===== src/rtl/alu_ctrl_pkg.sv =====
// Shared definitions for the ALU request sequencer.
// Holds the ALU opcode constants, including the reserved block that starts
// at the idle code 4'b1010, and the FSM state encoding used by alu_arbiter_seq.
package alu_ctrl_pkg;

    localparam logic [3:0] OP_ADD  = 4'b0000;
    localparam logic [3:0] OP_SUB  = 4'b0001;
    localparam logic [3:0] OP_AND  = 4'b0010;
    localparam logic [3:0] OP_OR   = 4'b0011;
    localparam logic [3:0] OP_XOR  = 4'b0100;
    // Driven onto the ALU whenever no operation is in flight; it is also the
    // first reserved code, so 4'b1010..4'b1111 are never executed.
    localparam logic [3:0] OP_IDLE = 4'b1010;

    typedef logic [2:0] state_t;

    localparam state_t ST_IDLE    = 3'd0;
    localparam state_t ST_ISSUE   = 3'd1;
    localparam state_t ST_SETTLE  = 3'd2;
    localparam state_t ST_CAPTURE = 3'd3;
    localparam state_t ST_RESP    = 3'd4;

    function automatic logic op_is_reserved(input logic [3:0] op);
        return (op >= OP_IDLE);
    endfunction

endpackage


===== src/rtl/alu_arbiter_seq_rr_arb2.sv =====
// Two-way round-robin grant for the ALU sequencer.
// Ports:
//   clk_i, rst_n_i : clock, async active-low reset
//   en_i           : arbitration allowed this cycle (sequencer idle)
//   valid_i[1:0]   : request valid per requester
//   grant_o[1:0]   : one-hot grant, combinational, zero when en_i is low
// The priority pointer names the requester that wins a tie; it moves to the
// other requester after every grant so back-to-back ties alternate.
module rr_arb2 (
    input  logic       clk_i,
    input  logic       rst_n_i,
    input  logic       en_i,
    input  logic [1:0] valid_i,
    output logic [1:0] grant_o
);

    logic pri_q, pri_d;

    always_comb begin
        grant_o = 2'b00;
        if (en_i) begin
            case (valid_i)
                2'b01:   grant_o = 2'b01;
                2'b10:   grant_o = 2'b10;
                2'b11:   grant_o = pri_q ? 2'b10 : 2'b01;
                default: grant_o = 2'b00;
            endcase
        end
    end

    assign pri_d = (|grant_o) ? ~grant_o[1] : pri_q;

    always_ff @(posedge clk_i or negedge rst_n_i) begin
        if (!rst_n_i) pri_q <= 1'b0;
        else          pri_q <= pri_d;
    end

endmodule


===== src/rtl/alu_arbiter_seq.sv =====
// Sequencer that arbitrates two requesters onto one external ALU.
// Ports:
//   clk_i, rst_n_i           : clock, async active-low reset
//   req_valid_i/req_ready_o  : per-requester handshake (bit n = requester n)
//   req_a_i/req_b_i/req_op_i : packed operands/opcodes, requester 1 in upper slice
//   alu_*_o / alu_*_i        : operands+opcode to the ALU, result+flags back
//   rsp_*                    : response channel {id, result, flags, err}
//   busy_o                   : sequencer not idle
//   op_count_o               : completed responses, wrapping
//
// state   | meaning
// IDLE    | ALU parked on OP_IDLE, arbitrate and latch a request
// ISSUE   | latched operands/opcode driven to the ALU
// SETTLE  | ALU inputs held while the result settles
// CAPTURE | ALU inputs held, result and flags registered on exit
// RESP    | response valid, waiting for rsp_ready_i
module alu_arbiter_seq
    import alu_ctrl_pkg::*;
#(
    parameter int WIDTH = 4
) (
    input  logic                    clk_i,
    input  logic                    rst_n_i,
    input  logic [1:0]              req_valid_i,
    output logic [1:0]              req_ready_o,
    input  logic [2*(WIDTH+1)-1:0]  req_a_i,
    input  logic [2*(WIDTH+1)-1:0]  req_b_i,
    input  logic [7:0]              req_op_i,
    output logic [WIDTH:0]          alu_a_o,
    output logic [WIDTH:0]          alu_b_o,
    output logic [3:0]              alu_ctrl_o,
    input  logic [WIDTH+1:0]        alu_result_i,
    input  logic                    alu_zero_i,
    input  logic                    alu_carry_i,
    input  logic                    alu_ovf_i,
    output logic                    rsp_valid_o,
    input  logic                    rsp_ready_i,
    output logic                    rsp_id_o,
    output logic [WIDTH+1:0]        rsp_result_o,
    output logic [2:0]              rsp_flags_o,
    output logic                    rsp_err_o,
    output logic                    busy_o,
    output logic [7:0]              op_count_o
);

    state_t           state_q, state_d;
    logic [WIDTH:0]   a_q, b_q;
    logic [3:0]       op_q;
    logic             id_q;
    logic [WIDTH+1:0] result_q;
    logic [2:0]       flags_q;
    logic             err_q;
    logic [7:0]       op_count_q;

    logic [1:0]       grant;
    logic             arb_en;
    logic             gnt_any;
    logic             gnt_idx;
    logic [WIDTH:0]   sel_a, sel_b;
    logic [3:0]       sel_op;
    logic             sel_rsv;
    logic             in_alu_phase;

    assign arb_en = (state_q == ST_IDLE);

    rr_arb2 u_rr_arb2 (
        .clk_i   (clk_i),
        .rst_n_i (rst_n_i),
        .en_i    (arb_en),
        .valid_i (req_valid_i),
        .grant_o (grant)
    );

    assign req_ready_o = grant;
    assign gnt_any     = |grant;
    assign gnt_idx     = grant[1];

    assign sel_a   = gnt_idx ? req_a_i[2*(WIDTH+1)-1:WIDTH+1] : req_a_i[WIDTH:0];
    assign sel_b   = gnt_idx ? req_b_i[2*(WIDTH+1)-1:WIDTH+1] : req_b_i[WIDTH:0];
    assign sel_op  = gnt_idx ? req_op_i[7:4] : req_op_i[3:0];
    assign sel_rsv = op_is_reserved(sel_op);

    always_comb begin
        state_d = state_q;
        case (state_q)
            ST_IDLE:    if (gnt_any) state_d = sel_rsv ? ST_RESP : ST_ISSUE;
            ST_ISSUE:   state_d = ST_SETTLE;
            ST_SETTLE:  state_d = ST_CAPTURE;
            ST_CAPTURE: state_d = ST_RESP;
            ST_RESP:    if (rsp_ready_i) state_d = ST_IDLE;
            default:    state_d = ST_IDLE;
        endcase
    end

    always_ff @(posedge clk_i or negedge rst_n_i) begin
        if (!rst_n_i) state_q <= ST_IDLE;
        else          state_q <= state_d;
    end

    // Reset wipes the latched request so an aborted operation leaves no trace.
    always_ff @(posedge clk_i or negedge rst_n_i) begin
        if (!rst_n_i) begin
            a_q        <= '0;
            b_q        <= '0;
            op_q       <= OP_IDLE;
            id_q       <= 1'b0;
            result_q   <= '0;
            flags_q    <= '0;
            err_q      <= 1'b0;
            op_count_q <= '0;
        end else begin
            if (state_q == ST_IDLE && gnt_any) begin
                a_q   <= sel_a;
                b_q   <= sel_b;
                op_q  <= sel_op;
                id_q  <= gnt_idx;
                err_q <= sel_rsv;
                // Reserved codes skip the ALU, so their response is zeroed here.
                if (sel_rsv) begin
                    result_q <= '0;
                    flags_q  <= '0;
                end
            end
            if (state_q == ST_CAPTURE) begin
                result_q <= alu_result_i;
                flags_q  <= {alu_ovf_i, alu_carry_i, alu_zero_i};
            end
            if (state_q == ST_RESP && rsp_ready_i) begin
                op_count_q <= op_count_q + 8'd1;
            end
        end
    end

    assign in_alu_phase = (state_q == ST_ISSUE) || (state_q == ST_SETTLE) ||
                          (state_q == ST_CAPTURE);

    always_comb begin
        alu_a_o    = '0;
        alu_b_o    = '0;
        alu_ctrl_o = OP_IDLE;
        if (in_alu_phase) begin
            alu_a_o    = a_q;
            alu_b_o    = b_q;
            alu_ctrl_o = op_q;
        end
    end

    assign rsp_valid_o  = (state_q == ST_RESP);
    assign rsp_id_o     = id_q;
    assign rsp_result_o = result_q;
    assign rsp_flags_o  = flags_q;
    assign rsp_err_o    = err_q;
    assign busy_o       = (state_q != ST_IDLE);
    assign op_count_o   = op_count_q;

endmodule

===== config.mk =====
export PLATFORM = ihp-sg13g2
export DESIGN_NAME = alu_arbiter_seq
export DESIGN_NICKNAME = d
export VERILOG_FILES = /design/src/rtl/alu_ctrl_pkg.sv /design/src/rtl/alu_arbiter_seq_rr_arb2.sv /design/src/rtl/alu_arbiter_seq.sv
export SDC_FILE = /design/constraint.sdc
export NUM_CORES = 1
export LEC_CHECK = 0
export ABC_AREA = 0
export BUFFER_PORTS_ARGS = -buffer_cell sg13g2_buf_4
export CORE_MARGIN = 20
export CORE_UTILIZATION = 45
export DETAILED_ROUTE_END_ITERATION = 6
export PLACE_DENSITY = 0.78
export SKIP_LAST_GASP = 1
export SLEW_MARGIN = 10
export SYNTH_ARGS = -nofsm -noshare
export SYNTH_HDL_FRONTEND = slang
export SYNTH_SLANG_ARGS = --single-unit
export TNS_END_PERCENT = 50

===== constraint.sdc =====
create_clock -name clk_i -period 1.05 [get_ports clk_i]
set_input_delay 0.0525 -clock clk_i [delete_from_list [all_inputs] [get_ports clk_i]]
set_output_delay 0.0525 -clock clk_i [all_outputs]
set_load 0.03 [all_outputs]

==> impl_results.md <==
* Unique masters post-synth at 25
* Metal4 WL post-DR at 25 µm
* Fin. Hold Viols at 0
* Vias at 1572
* Pwr Density at 1280 nW/µm²
* GRT Total Usage at 0.0650
* Final setup vio count at 11
* Crit Path Category: register to register
* DR WL Metal3 at 3520 µm
* Initial antenna violation count at 0
* Wl on Metal2 at 3790 µm
* FP Rows at 22
* Vias in the first global route at 1697
* Initial core utilization at 0.468
* Status: finished, violations left
* Net count after synthesis at 213
* P&R area growth vs syn at 55.4%
* Max-Cap Viols at 0
* Arr. time, crit path at 1170 ps
* Slew HR at 0.908
* Yosys top cell by area: dfrbpq_1
* DP Cell Count at 262
* Tapcell Cnt at 0
* Clock tree sinks at 37
* Ys flop type: dfrbpq_1
* Vias/cell at 5.21
* Worst setup margin at -26.6 ps
* DIE HEIGHT at 126 µm
* H-tree depth reported by CTS at 3
* Largest net degree at the start of global routing at 9
* FF-to-FF path depth at 6
* Final Core Density at 0.727
* Antenna Diode Count at 0
* Peak supply drop at 10.4 mV
* FF-to-FF End: rsp_result_o[4]
* Pre-antenna DRT Iters at 4
* Routed WL per cell at 24.3 µm
* Most common cell in the netlist: dfrbpq_1
* Clock Skew at 3.96 ps
* CORE AREA at 7110 µm²
* Post-Syn Area at 3320 µm²
* Skew-Pair Late Insertion Delay at 230 ps
* Reg2reg setup slack at -30 ps
* R2R Path Start: state_q[1]
* DRT Wirelength at 7330 µm
* TritonCTS buffer count at 9
* RSZ-0062 raised after global routing: yes
* Slew @ Worst Pin at 231 ps
* CP Max Fanout at 5
* Final worst path period need at 1080 ps
* Post-route ant nets at 0
* CTS root buf: buf_4
* Pins over their fanout limit at 0
* Finished Layout Cells at 302
* Final #Nets at 343
* Synth top area share at 0.546
* GRT overflow at 0
* Worst Setup Start Kind: register
* Clock Tree Buf Depth at 2
* Failing checks: setup timing
* Mapped Cells at 171
* Critical Path RT at 1150 ps
* Slew Viols, Final at 0
* Final period util at 1.03
* Clk slew on worst S/H paths at 40 ps
* Global-route wire length before repair at 11100 µm
* Die Span X at 126 µm
* I/O Pins at 79
* CTS tree: built
* Worst min-delay path class: primary input to async pin
* Static leakage at 175 nW
* Share of cells above drive strength 1 at 0.341
* GP Congestion at 0.585
* Top cells by area, synth: dfrbpq_1 (55%), mux2_1 (15%), nand2_1 (5.9%), and2_1 (3.3%), xnor2_1 (3.1%)
* #FFs+latches synth at 37
* Syn Area/Cell at 19.4 µm²
* Crit. End Element: register
* DR iter-0 viols at 34
* Ys Warns at 1
* Drc violations at 0
* Max Freq at 929 MHz
* I/O Buffers at 78
* Sequential share of the synthesized area at 0.546
* Synth top cells by count: dfrbpq_1 (37), mux2_1 (27), nand2_1 (27)
* Full die area at 15900 µm²
* Detail Placement HPWL at 5560 µm
[logic make-up after synthesis]
group                  share of synthesized area
AO/OA/AOI/OAI                             0.0572
XOR/XNOR                                  0.0393
buffers and inverters                     0.0508
flip-flops                                 0.546
multiplexers                               0.153
AND/OR/NAND/NOR                            0.153
[worst max path at each step]
stage | to | slack (ps) | cells past startpoint | from
CTS | rsp_result_o[3] | -20 | 6 | state_q[2]
detailed placement | b_q[1] | -3 | 5 | state_q[0]
global placement | b_q[1] | -3 | 5 | state_q[0]
floorplan | state_q[2] | 30 | 5 | state_q[0]
finish | rsp_result_o[4] | -30 | 6 | state_q[1]
global route | alu_a_o[3] | -90 | 6 | state_q[1]
[cells in the final DEF, fill, tap and decap left out, drive strengths merged]
cell and instances:
a21o 3, a21oi 1, a22oi 9, and2 12, and3 1, buf 118
dfrbpq 37, dlygate4sd3 19, inv 13, mux2 28, nand2 27, nand2b 2
nand3 7, nand4 1, nor2 6, nor3 2, nor4 1, o21ai 5
or2 1, xnor2 7, xor2 2
[where the power goes]
part | total (mW) | internal, mW | switching (mW)
sequential | 2.96 | 2.74 | 0.225
combinational | 3.01 | 1.63 | 1.38
clock | 0.647 | 0.322 | 0.325
total | 6.62 | 4.69 | 1.93
[critical path, cell delays in order, from the launching register on]
cell and delay [ps]:
dfrbpq_2 200, nor3_2 140, nand3_1 140, buf_1 100, mux2_2 180, buf_1 100, a22oi_1 90
[registers in the layout, indices dropped and copies added, names as in the netlist]
name	count
a_q	5
u_rr_arb2.pri_q	1
rsp_err_o	1
op_count_o	8
rsp_result_o	6
rsp_id_o	1
op_q	4
rsp_flags_o	3
b_q	5
state_q	3
[what timing repair did]
action | in CTS | in global routing
endpoints found under the setup margin | 23 | 32
cloned | 0 | 0
gates resized for setup | 16 | 4
pin swaps | 3 | 3
endpoints found under the hold margin | 8 | 11
hold buffers | 8 | 11
setup buffers | 4 | 5
[final cells by class]
type                    instances  area, µm²
clock buffers                   9        131
multi-input cells             115       1340
clock inverters                 3       16.3
inverters                      10       54.4
flip-flops and latches         37       1820
fillers                       303       1940
repair buffers                128       1800
[routing by layer]
metal | up-vias | GRT usage | part of all wire
Metal1 | 868 | - | -
Metal2 | 699 | 0.148 | 0.52
Metal3 | 5 | 0.115 | 0.48
Metal4 | 0 | 0 | 0.0034
Metal5 | - | 0 | 0
[metrics by stage]
step	setup slack [ps]	TNS, ps	power [mW]	hold slack, ps	cell area, µm²
floorplan	34.3	0	4.58	150	3320
global placement	-3.32	-9.45	5.62	223	4520
detailed placement	-2.96	-4.94	5.65	227	4520
CTS	-21.3	-215	6.59	1.89	4920
global route	-92.4	-2610	6.95	1.68	5160
finish	-26.6	-116	6.62	16.9	5160
Note: power is estimated with default switching activity, not from simulation.
